===== src/rtl/rnd_harvest_ctrl_if.sv =====
// Bank-side and consumer-side signals of the random harvest controller.
// master = controller, slave = bank mux plus word consumer.
// Backpressure: out_ready stalls the controller while it holds a finished word.
interface rnd_harvest_ctrl_if #(
  parameter int ADDR_W = 6
);
  logic              freeze_o;
  logic [ADDR_W-1:0] addr_o;
  logic [15:0]       rand_i;
  logic [15:0]       out_data;
  logic              out_valid;
  logic              out_ready;
  logic              out_stuck;
  logic [7:0]        out_count;

  modport master (
    output freeze_o,
    output addr_o,
    input  rand_i,
    output out_data,
    output out_valid,
    input  out_ready,
    output out_stuck,
    output out_count
  );

  modport slave (
    input  freeze_o,
    input  addr_o,
    output rand_i,
    input  out_data,
    input  out_valid,
    output out_ready,
    input  out_stuck,
    input  out_count
  );
endinterface


===== src/rtl/rnd_harvest_ctrl.sv =====
// Runs, freezes and scans the random bank, folding every cell into a 16-bit pool word.
// Latency: RUN_CYCLES + RND_N*SETTLE clocks from enable to out_valid; all outputs registered.
// Backpressure: the finished word and all bank controls hold in OUT until out_ready.
module rnd_harvest_ctrl #(
  parameter int RND_N      = 34,
  parameter int ADDR_W     = $clog2(RND_N),
  parameter int RUN_CYCLES = 16,
  parameter int SETTLE     = 4
) (
  input  logic               clk,
  input  logic               rst_n,
  input  logic               enable,
  output logic               busy,
  rnd_harvest_ctrl_if.master bus
);

  localparam int RUN_W = (RUN_CYCLES > 1) ? $clog2(RUN_CYCLES) : 1;
  localparam int SET_W = $clog2(SETTLE);

  localparam logic [RUN_W-1:0]  RUN_LOAD    = RUN_W'(RUN_CYCLES - 1);
  localparam logic [SET_W-1:0]  SETTLE_LOAD = SET_W'(SETTLE - 1);
  localparam logic [ADDR_W-1:0] ADDR_LAST   = ADDR_W'(RND_N - 1);

  typedef enum logic [1:0] {
    IDLE = 2'd0,
    RUN  = 2'd1,
    HOLD = 2'd2,
    OUT  = 2'd3
  } state_t;

  state_t            state;
  logic [RUN_W-1:0]  run_cnt;
  logic [SET_W-1:0]  settle_cnt;
  logic [ADDR_W-1:0] addr_q;
  logic              freeze_q;
  logic [15:0]       pool;
  logic [15:0]       ref_word;
  logic              stuck_acc;
  logic [15:0]       data_q;
  logic              stuck_q;
  logic [7:0]        count_q;
  logic              valid_q;

  logic [15:0] pool_nxt;
  logic        first_sample;
  logic        stuck_nxt;

  // The first sample is the reference; every later one is compared against it.
  assign pool_nxt     = {pool[14:0], pool[15]} ^ bus.rand_i;
  assign first_sample = (addr_q == '0);
  assign stuck_nxt    = first_sample ? 1'b0 : (stuck_acc | (bus.rand_i != ref_word));

  always_ff @(posedge clk or negedge rst_n) begin
    if (!rst_n) begin
      state      <= IDLE;
      run_cnt    <= '0;
      settle_cnt <= '0;
      addr_q     <= '0;
      freeze_q   <= 1'b0;
      pool       <= '0;
      ref_word   <= '0;
      stuck_acc  <= 1'b0;
      data_q     <= '0;
      stuck_q    <= 1'b0;
      count_q    <= '0;
      valid_q    <= 1'b0;
      busy       <= 1'b0;
    end else begin
      case (state)
        IDLE: begin
          freeze_q <= 1'b0;
          addr_q   <= '0;
          if (enable) begin
            state   <= RUN;
            run_cnt <= RUN_LOAD;
            busy    <= 1'b1;
          end
        end

        RUN: begin
          if (run_cnt == '0) begin
            state      <= HOLD;
            freeze_q   <= 1'b1;
            addr_q     <= '0;
            pool       <= '0;
            settle_cnt <= SETTLE_LOAD;
          end else begin
            run_cnt <= run_cnt - 1'b1;
          end
        end

        HOLD: begin
          if (settle_cnt == '0) begin
            pool      <= pool_nxt;
            stuck_acc <= stuck_nxt;
            if (first_sample) begin
              ref_word <= bus.rand_i;
            end
            if (addr_q == ADDR_LAST) begin
              state    <= OUT;
              freeze_q <= 1'b0;
              addr_q   <= '0;
              data_q   <= pool_nxt;
              stuck_q  <= ~stuck_nxt;
              count_q  <= count_q + 8'd1;
              valid_q  <= 1'b1;
            end else begin
              addr_q     <= addr_q + 1'b1;
              settle_cnt <= SETTLE_LOAD;
            end
          end else begin
            settle_cnt <= settle_cnt - 1'b1;
          end
        end

        OUT: begin
          freeze_q <= 1'b0;
          addr_q   <= '0;
          if (bus.out_ready) begin
            valid_q <= 1'b0;
            if (enable) begin
              state   <= RUN;
              run_cnt <= RUN_LOAD;
            end else begin
              state <= IDLE;
              busy  <= 1'b0;
            end
          end
        end

        default: begin
          state    <= IDLE;
          freeze_q <= 1'b0;
          addr_q   <= '0;
          valid_q  <= 1'b0;
          busy     <= 1'b0;
        end
      endcase
    end
  end

  assign bus.freeze_o  = freeze_q;
  assign bus.addr_o    = addr_q;
  assign bus.out_data  = data_q;
  assign bus.out_valid = valid_q;
  assign bus.out_stuck = stuck_q;
  assign bus.out_count = count_q;

endmodule

===== src/flat_wrapper.sv =====
// flat-port wrapper written by rule: the top's interface ports become plain ports
module rnd_harvest_ctrl_flat 
#(
  parameter int RND_N      = 34,
  parameter int ADDR_W     = $clog2(RND_N),
  parameter int RUN_CYCLES = 16,
  parameter int SETTLE     = 4
)
  (clk, rst_n, enable, busy, bus_freeze_o, bus_addr_o, bus_rand_i, bus_out_data, bus_out_valid, bus_out_ready, bus_out_stuck, bus_out_count);
  rnd_harvest_ctrl_if #(.ADDR_W(ADDR_W)) bus_i ();
  input  logic clk;
  input  logic rst_n;
  input  logic enable;
  output logic busy;
  output wire logic [$bits(bus_i.freeze_o)-1:0] bus_freeze_o;
  output wire logic [$bits(bus_i.addr_o)-1:0] bus_addr_o;
  input wire logic [$bits(bus_i.rand_i)-1:0] bus_rand_i;
  output wire logic [$bits(bus_i.out_data)-1:0] bus_out_data;
  output wire logic [$bits(bus_i.out_valid)-1:0] bus_out_valid;
  input wire logic [$bits(bus_i.out_ready)-1:0] bus_out_ready;
  output wire logic [$bits(bus_i.out_stuck)-1:0] bus_out_stuck;
  output wire logic [$bits(bus_i.out_count)-1:0] bus_out_count;
  assign bus_freeze_o = bus_i.freeze_o;
  assign bus_addr_o = bus_i.addr_o;
  assign bus_i.rand_i = bus_rand_i;
  assign bus_out_data = bus_i.out_data;
  assign bus_out_valid = bus_i.out_valid;
  assign bus_i.out_ready = bus_out_ready;
  assign bus_out_stuck = bus_i.out_stuck;
  assign bus_out_count = bus_i.out_count;
  rnd_harvest_ctrl #(.RND_N(RND_N), .ADDR_W(ADDR_W), .RUN_CYCLES(RUN_CYCLES), .SETTLE(SETTLE)) u_core (.clk(clk), .rst_n(rst_n), .enable(enable), .busy(busy), .bus(bus_i));
endmodule

===== config.mk =====
export PLATFORM = asap7
export DESIGN_NAME = rnd_harvest_ctrl_flat
export DESIGN_NICKNAME = d
export VERILOG_FILES = /design/src/rtl/rnd_harvest_ctrl_if.sv /design/src/rtl/rnd_harvest_ctrl.sv /design/src/flat_wrapper.sv
export SDC_FILE = /design/constraint.sdc
export NUM_CORES = 1
export LEC_CHECK = 0
export BUFFER_PORTS_ARGS = -buffer_cell BUFx2_ASAP7_75t_R
export CAP_MARGIN = 20
export CORE_MARGIN = 3
export CORE_UTILIZATION = 54
export CORNER = TC
export CTS_CLUSTER_SIZE = 28
export DETAILED_ROUTE_END_ITERATION = 10
export PLACE_DENSITY = 0.76
export RECOVER_POWER = 25
export SYNTH_ARGS = -nofsm -noshare
export SYNTH_HDL_FRONTEND = slang
export SYNTH_SLANG_ARGS = --single-unit

===== constraint.sdc =====
# times in ps, capacitances in fF
create_clock -name clk -period 290 [get_ports clk]
set_input_delay 14.5 -clock clk [delete_from_list [all_inputs] [get_ports clk]]
set_output_delay 14.5 -clock clk [all_outputs]
set_load 0.5 [all_outputs]

==> results.yml, run 1 <==
route:
  dr.first_iter.drc_count: 145
  postRouteAntennaNets: 0
  vias: 4003
  viasPerCell: 6.304
  first_pass_iters: 4
  postRouteWirelength_mm: 1.155
  routedWlPerCell_um: 1.819
  drc: 0
grt:
  grt_max_degree: 76
  grt_use_m2: 0.1204
  use_m3: 0.1004
  track_usage: 0.05250
  top_usage_layer: "M2"
  grt_remaining_overflow: 0
  grt_pass1_wl_mm: 1.824
  m4_usage: 0.01986
  first_global_vias: 3631
floorplanning:
  core_um2: 98.68
  die_y_um: 16.22
  rows: 36
  num_io_pins: 54
  fp.dieW_um: 16.22
  start_util: 0.5715
  dieArea_um2: 263.1
synthesis:
  synth_comb_area_leader: "simple AND/OR/NAND/NOR gates"
  ys_ff_latch: 75
  yosys.area_share.simple: 0.1662
  yosysWarnings: 1
  ys_types: 32
  seq_area_frac_synth: 0.5041
  synth_compound_area_frac: 0.1551
  synth_xor_area_frac: 0.1055
  syn_area_per_cell_um2: 0.1508
  yosys.area_share.adder: 0
  synth_cells: 374
  syn_area_um2: 56.40
critical_path:
  path_cells: "OR4x1, OR3x1, OR3x1, XNOR2x1"
  slowest_delay_ps: 89
  crit_top_cell: "OR3x1"
  crit_arrival_ps: 329
  rr_endpoint: "u_core.bus.out_count[7]"
  cp_num_buf_inv: 0
  crit_fanout: 7
  critical-path-top-delay-family: "simple AND/OR/NAND/NOR gates"
  slowest_stage: "DFFASRHQNx1"
  regToRegSetupSlack_ps: 11
  critical_path_class: "flip-flop to flip-flop"
  r2r_cells: 4
  setup.worst_path.end_class: "flip-flop"
  reg2reg_from: "u_core.state[1]"
  crit_required_ps: 340
  worst_setup_path_start_kind: "flip-flop"
clocking:
  clk_pin_slew_worst_paths_ps: 39
  insertion_delay_ps: 67
  cts_made_buffers: 9
  cts_setup_buffers: 0
  clock-sinks: 75
  cts.root.buffer_cell: "BUFx2"
  cts_resized: 0
  htreeDepth: 3
  cts_buffer_depth: 2
  cts_tree: "done"
sta:
  tightestPinTransition_ps: 356.9
  period_needed_ps: 279.0
  period_share: 0.9621
  finalSetupViolCount: 0
  slew_headroom: -0.1153
  hold_violations: 0
  finClkSkew_ps: 7.710
  tns_ps: 0
  clock.fmax_mhz: 3584
  finalMaxSlewViolations: 76
  grt_setup_unrepaired: "no"
run_status:
  violations: "slew limit"
  outcome: "finished with violations"
worst_hold_path:
  hold_path.class: "primary input to flip-flop"
  min_delay_path_depth: 4
  hp-start: "bus_rand_i[10]"
  holdPathEnd: "u_core.ref_word[10]"
pwr:
  power_uw: 632.2
  ir_worst_vdd_mv: 4.053
  p_per_area_mw_per_mm2: 8978
  p_leak_uw: 0.05425
place:
  io_buffers: 53
  hpwl_um: 856.3
  place_congestion: 0.5268
  place_area_um2: 66.06
  dp_cells: 577
final_layout:
  layout-drive-gt1-share: 0.3552
  multi_input_area_um2: 24.07
  final_util: 0.7137
  fill_cells: 494
  final_area_um2: 70.42
  layout_common_cells: "BUFx2, DFFASRHQNx1, TIEHIx1, INVx1, AO21x1"
  syn2layout_area_growth_pct: 24.87
  regArea_um2: 28.43
  antenna_cells: 0
  final_common_cell: "BUFx2"
  fin_cells: 635
  nets: 578
run:
  drv_cap: 0
## kinds of logic (layout without fill, tap and decap cells)
logic type | count (synthesis) | count (layout)
compound gates | 87 | 87
xor+xnor | 37 | 37
other cells | 1 | 75
buf+inv | 71 | 186
simple gates | 103 | 103
flops | 75 | 75
## metal layers
| layer | vias to the layer above | routed length (um) | part of all wire |
|---|---|---|---|
| M6 | 0 | 0 | 0 |
| M2 | 2190 | 430 | 0.37 |
| M4 | 38 | 117 | 0.10 |
| M1 | 1517 | - | - |
| M5 | 0 | 42 | 0.036 |
| M7 | - | 0 | 0 |
| M3 | 258 | 564 | 0.49 |
## Yosys cell counts (all sizes together)
master / instances / area [um2]
OAI22: 2 / 0.2916
AND3: 27 / 2.362
OR4: 6 / 0.6124
OR5: 3 / 0.3499
TIEHI: 1 / 0.04374
OAI21: 9 / 1.050
OA21: 15 / 1.531
AO22: 1 / 0.1312
BUF: 15 / 1.312
AO222: 1 / 0.1750
NAND2: 13 / 1.196
OA211: 2 / 0.2333
INV: 56 / 2.537
DFFASRHQN: 75 / 28.43
XOR2: 5 / 0.8019
AND4: 4 / 0.4082
AOI211: 1 / 0.1750
AOI21: 5 / 0.5832
OR3: 15 / 1.312
AO21: 49 / 4.287
AO221: 2 / 0.2916
AND2: 10 / 0.8748
NOR2: 21 / 1.837
XNOR2: 32 / 5.147
NAND3: 1 / 0.1604
OR2: 3 / 0.2624
## flip-flops by register name, summed over array words and instances, names as in the netlist, 2 cells and up
register and cells:
u_core.run_cnt 4, u_core.state 2, u_core.bus.out_count 8, u_core.bus.out_data 16, u_core.pool 16, u_core.ref_word 16
u_core.bus.addr_o 6, u_core.settle_cnt 2
## worst max path at each step
stage,startpoint,end,cells past startpoint
after floorplan,u_core.state[0],u_core.bus.out_count[7],7
after global placement,u_core.state[1],u_core.bus.out_count[7],4
after detailed placement,u_core.state[1],u_core.bus.out_count[7],4
after CTS,u_core.state[1],u_core.bus.out_count[7],4
after global routing,u_core.state[1],u_core.bus.out_count[7],4
final,u_core.state[1],u_core.bus.out_count[7],4
## report_power, final
part | internal, uW | total (uW) | leakage, uW | switching (uW)
combinational | 88.0 | 155 | 0.0403 | 66.7
sequential | 276 | 306 | 0.0125 | 30.1
clock | 57.5 | 171 | 0.00150 | 114
total | 422 | 632 | 0.0542 | 210
## final cells by class
class / count / share of cell area
Sequential cell: 75 / 0.4037
Multi-Input combinational cell: 227 / 0.3418
Tie cell: 75 / 0.04658
Inverter: 56 / 0.03602
Timing Repair Buffer: 114 / 0.1226
Clock inverter: 5 / 0.006211
Clock buffer: 11 / 0.01325
Tap cell: 72 / 0.02981
## what timing repair did
item                                    in CTS  in global routing
hold endpoints to repair                   108                 14
hold buffers                                36                  6
endpoints found under the setup margin       0                  0
## metrics by stage
step           setup WS, ps  hold slack, ps
6_report              10.99           3.638
5_1_grt               2.309          0.9506
4_1_cts               11.08          0.3202
3_3_place_gp          17.93           44.92
3_5_place_dp          13.77           45.72
2_1_floorplan         24.91          -6.663
## worst min-delay path, stage by stage
cell and delay (ps):
BUFx2 15, BUFx2 21, BUFx2 19, AO21x1 19
Power figures use the tool's default switching activity.
==> run 2: changes to the inputs <==
--- a/config.mk
+++ b/config.mk
@@ -8,11 +8,10 @@
 export BUFFER_PORTS_ARGS = -buffer_cell BUFx2_ASAP7_75t_R
 export CAP_MARGIN = 20
 export CORE_MARGIN = 3
-export CORE_UTILIZATION = 54
+export CORE_UTILIZATION = 38
 export CORNER = TC
 export CTS_CLUSTER_SIZE = 28
 export DETAILED_ROUTE_END_ITERATION = 10
-export PLACE_DENSITY = 0.76
 export RECOVER_POWER = 25
 export SYNTH_ARGS = -nofsm -noshare
 export SYNTH_HDL_FRONTEND = slang
==> results.yml, run 2 (synthesis gave the netlist of run 1 again) <==
pwr:
  p_int_uw: 470.7
  clkPwrFrac: 0.324
  p_leak_uw: 0.05414
  switching_share: 0.3071
  comb_power_share: 0.224
  p_per_area_mw_per_mm2: 9593
  ir_worst_vdd_mv: 2.742
  p_sw_uw: 208.7
  seq_power_share: 0.452
run:
  drv_cap: 0
sta:
  tightestPinTransition_ps: 149.1
  grt_setup_unrepaired: "no"
  finClkSkew_ps: 4.115
  tns_ps: 0
  finalMaxSlewViolations: 0
  clock.fmax_mhz: 3640
  hold_violations: 0
  period_needed_ps: 274.8
  slew_headroom: 0.5340
  finalSetupViolCount: 0
  hold_ws_ps: 7.191
  period_share: 0.9474
grt:
  track_usage: 0.04574
  first_global_vias: 3734
  grt_max_degree: 34
  grt_remaining_overflow: 0
  grt_pass1_wl_mm: 1.932
place:
  place_area_um2: 66.27
  hpwl_um: 919.9
  io_buffers: 53
  place_congestion: 0.5504
  dp_cells: 590
clocking:
  cts.root.buffer_cell: "BUFx4"
  htreeDepth: 3
  clk_pin_slew_worst_paths_ps: 25
  cts_tree: "done"
  cts_setup_buffers: 0
  cts_made_buffers: 9
  clock-sinks: 75
  insertion_delay_ps: 65
  cts_buffer_depth: 2
critical_path:
  crit_fanout: 16
  setup.worst_path.end_class: "flip-flop"
  crit_required_ps: 337
  critical_path_class: "flip-flop to flip-flop"
  worst_setup_path_start_kind: "flip-flop"
  crit_arrival_ps: 322
floorplanning:
  num_io_pins: 54
  fp.dieW_um: 18.18
  rows: 44
  core_um2: 144.3
  start_util: 0.3907
  dieArea_um2: 330.6
  die_y_um: 18.18
route:
  postRouteWirelength_mm: 1.215
  vias: 3956
  routedWlPerCell_um: 1.887
  dr.first_iter.drc_count: 71
  drc: 0
  first_pass_iters: 4
  postRouteAntennaNets: 0
  viasPerCell: 6.143
final_layout:
  layout_common_cells: "BUFx2, DFFASRHQNx1, TIEHIx1, INVx1, AO21x1"
  final_common_cell: "BUFx2"
  syn2layout_area_growth_pct: 25.60
  layout-drive-gt1-share: 0.3471
  antenna_cells: 0
  fin_cells: 644
  final_area_um2: 70.83
  fill_cells: 768
  nets: 571
run_status:
  outcome: "completed"
worst_hold_path:
  hold_path.class: "primary input to flip-flop"
-- run 2: cell types whose count changed in the layout (fill, tap and decap cells not counted), moves of 2 or more --
cell,previous run,this run
BUFx10,1,3
BUFx2,106,93
BUFx3,17,13
BUFx4,0,9
INVx4,2,0
INVx5,1,3
-- run 2: repair_timing --
| action | in CTS | in global routing |
|---|---|---|
| setup endpoints to repair | 0 | 0 |
| endpoints found under the hold margin | 46 | 0 |
| hold buffers | 38 | 0 |
| gates resized for setup | 0 | 0 |
-- run 2: routing by layer --
layer  GRT usage  wire [um]
M7             0          0
M6             0          0
M5       0.01457         50
M4       0.01969        115
M3       0.08919        575
M2       0.09918        473
-- run 2: final timing paths --
check | from | to | slack, ps | cells past startpoint
max reg2reg | u_core.settle_cnt[0] | u_core.pool[7] | 15 | 5
max | u_core.settle_cnt[0] | u_core.pool[7] | 15 | 5
min in group asynchronous | rst_n | u_core.ref_word[9] | 25 | 5
min reg2reg | u_core.pool[13] | u_core.pool[13] | 57 | 1
max in group asynchronous | rst_n | u_core.bus.addr_o[1] | 211 | 5
min | bus_rand_i[9] | u_core.ref_word[9] | 7 | 4
-- run 2: power groups by stage --
stage / Clock [uW] / Sequential [uW] / Combinational [uW]
2_1_floorplan: 0 / 311 / 118
3_3_place_gp: 0 / 314 / 143
3_5_place_dp: 0 / 315 / 143
4_1_cts: 223 / 307 / 153
5_1_grt: 235 / 310 / 160
6_report: 220 / 307 / 152
-- run 2: critical path: stages, from the launching register on --
cell	delay [ps]
DFFASRHQNx1	69
INVx1	19
OR4x1	64
NAND2x2	52
AND3x1	32
AO21x1	17
-- run 2: layout make-up --
| type | instances | area [um2] | share of cell area |
|---|---|---|---|
| sequential | 75 | 28.43 | 0.4014 |
| multi-input combinational | 227 | 24.07 | 0.3399 |
| timing repair buffer | 107 | 8.063 | 0.1138 |
| tie | 75 | 3.281 | 0.04632 |
| tap | 88 | 2.566 | 0.03623 |
| inverter | 56 | 2.537 | 0.03582 |
| clock buffer | 12 | 1.531 | 0.02161 |
| clock inverter | 4 | 0.3499 | 0.004940 |
-- run 2: per-stage QoR --
step / util / total power [uW] / setup slack [ps]
detailed placement: 0.4591 / 457.4 / 18.48
floorplan: - / 429.5 / 24.91
CTS: 0.4913 / 683.7 / 17.50
global placement: 0.4591 / 457.2 / 23.78
finish: 0.4907 / 679.5 / 15.24
global route: 0.4907 / 705.1 / 6.173
==> run 3: changes to the inputs <==
--- a/config.mk
+++ b/config.mk
@@ -10,6 +10,7 @@
 export CORE_MARGIN = 3
 export CORE_UTILIZATION = 38
 export CORNER = TC
+export CTS_BUF_LIST = BUFx8_ASAP7_75t_R BUFx16f_ASAP7_75t_R
 export CTS_CLUSTER_SIZE = 28
 export DETAILED_ROUTE_END_ITERATION = 10
 export RECOVER_POWER = 25
==> constraint.sdc (replaced) <==
# times in ps, capacitances in fF
create_clock -name clk -period 255 [get_ports clk]
set_input_delay 12.75 -clock clk [delete_from_list [all_inputs] [get_ports clk]]
set_output_delay 12.75 -clock clk [all_outputs]
set_load 0.5 [all_outputs]
==> results.yml, run 3 (synthesis gave the netlist of run 1 again) <==
critical_path:
  regToRegSetupSlack_ps: 4
  worst_setup_path_start_kind: "flip-flop"
  critical_path_class: "flip-flop to flip-flop"
  rr_endpoint: "u_core.bus.addr_o[5]"
  cp-startpoint: "u_core.bus.addr_o[1]"
  reg2reg_from: "u_core.bus.addr_o[1]"
  crit_fanout: 5
  r2r_cells: 6
  crit_path_end: "u_core.bus.addr_o[5]"
  crit_arrival_ps: 286
  crit_required_ps: 290
  setup.worst_path.end_class: "flip-flop"
pwr:
  p_leak_uw: 0.05875
  ir_worst_vdd_mv: 3.292
  p_per_area_mw_per_mm2: 10970
  power_uw: 791.2
run_status:
  violations: "slew limit"
  outcome: "finished with violations"
floorplanning:
  rows: 44
  num_io_pins: 54
  fp.dieW_um: 18.18
  core_um2: 144.3
  die_y_um: 18.18
  dieArea_um2: 330.6
  start_util: 0.3907
grt:
  grt_pass1_wl_mm: 1.937
  track_usage: 0.04602
  grt_remaining_overflow: 0
  first_global_vias: 3786
  grt_max_degree: 76
place:
  post-place-ws_ps: -2.381
  place_area_um2: 68.45
  io_buffers: 53
  place_congestion: 0.5321
  dp_cells: 613
  hpwl_um: 925
worst_hold_path:
  hold_path.class: "primary input to flip-flop"
  hp-start: "bus_rand_i[10]"
sta:
  period_needed_ps: 250.8
  timing.final.ws_setup_ps: 4.194
  grt_setup_unrepaired: "yes"
  finClkSkew_ps: 2.656
  clock.fmax_mhz: 3987
  hold_ws_ps: 2.166
  slew_headroom: -0.09156
  finalMaxSlewViolations: 76
  period_share: 0.9836
  finalSetupViolCount: 0
  tightestPinTransition_ps: 349.3
  hold_violations: 0
final_layout:
  fin_cells: 646
  layout-drive-gt1-share: 0.3513
  final_area_um2: 72.13
  multi_input_area_um2: 24.35
  regArea_um2: 28.43
  fill_cells: 776
  layout_common_cells: "DFFASRHQNx1, TIEHIx1, BUFx2, INVx1, AO21x1"
  syn2layout_area_growth_pct: 27.90
  antenna_cells: 0
  nets: 574
route:
  dr.first_iter.drc_count: 90
  drc: 0
  wl_m4_um: 108
  vias: 3931
  wl_m2_um: 479
  first_pass_iters: 4
  postRouteWirelength_mm: 1.216
  highest_layer: "M5"
  routedWlPerCell_um: 1.882
  dr_wl_m3_um: 581
  postRouteAntennaNets: 0
  viasPerCell: 6.085
clocking:
  insertion_delay_ps: 54
  cts_buffer_depth: 2
  clock-sinks: 75
  cts_made_buffers: 9
  cts_tree: "done"
  cts.root.buffer_cell: "BUFx8"
  clk_pin_slew_worst_paths_ps: 16
  htreeDepth: 3
run:
  drv_cap: 0
run 3: changes by cell type in the layout (fill, tap and decap cells not counted), sizes merged:
cell / change
BUF: +2
run 3: critical path: stages, from the launching register on:
cell	delay, ps
DFFASRHQNx1	65
BUFx3	29
OR4x1	48
NOR2x1	13
OA211x2	28
XNOR2x2	36
AOI21x1	12
run 3: repair_timing:
| action | CTS | global route |
|---|---|---|
| pin swaps | 4 | 1 |
| setup endpoints to repair | 2 | 26 |
| resized for setup | 0 | 5 |
| hold endpoints to repair | 91 | 0 |
| hold buffers | 17 | 0 |
| setup buffers | 0 | 1 |
run 3: layout make-up:
class / count / area share
Sequential cell: 75 / 0.3942
Multi-Input combinational cell: 227 / 0.3376
Timing Repair Buffer: 110 / 0.1223
Tie cell: 75 / 0.04548
Tap cell: 88 / 0.03558
Inverter: 56 / 0.03517
Clock buffer: 11 / 0.02668
Clock inverter: 4 / 0.003032
run 3: power by group:
group | internal, uW | switching [uW]
combinational | 96.4 | 71.7
sequential | 318 | 33.5
clock | 150 | 122
run 3: how the worst min path moves through the flow:
stage                                       to  slack, ps  cells after the start
after floorplan           u_core.bus.addr_o[0]         -8                      0
after global placement     u_core.ref_word[15]         43                      2
after detailed placement   u_core.ref_word[15]         44                      2
after CTS                  u_core.ref_word[10]        0.7                      3
after global routing       u_core.ref_word[15]          1                      3
final                      u_core.ref_word[10]          2                      3
run 3: through the flow:
| step | util | setup TNS (ps) |
|---|---|---|
| after floorplan | - | -9.062 |
| after global placement | 0.4742 | 0 |
| after detailed placement | 0.4742 | -3.559 |
| after CTS | 0.4977 | 0 |
| after global routing | 0.4997 | -2.909 |
| final | 0.4997 | 0 |
run 3: routing by layer:
metal	GRT usage	vias to the layer above
M6	0	0
M2	0.1004	2180
M3	0.08992	196
M5	0.01604	0
M1	-	1506
M4	0.01755	49
M7	0	-
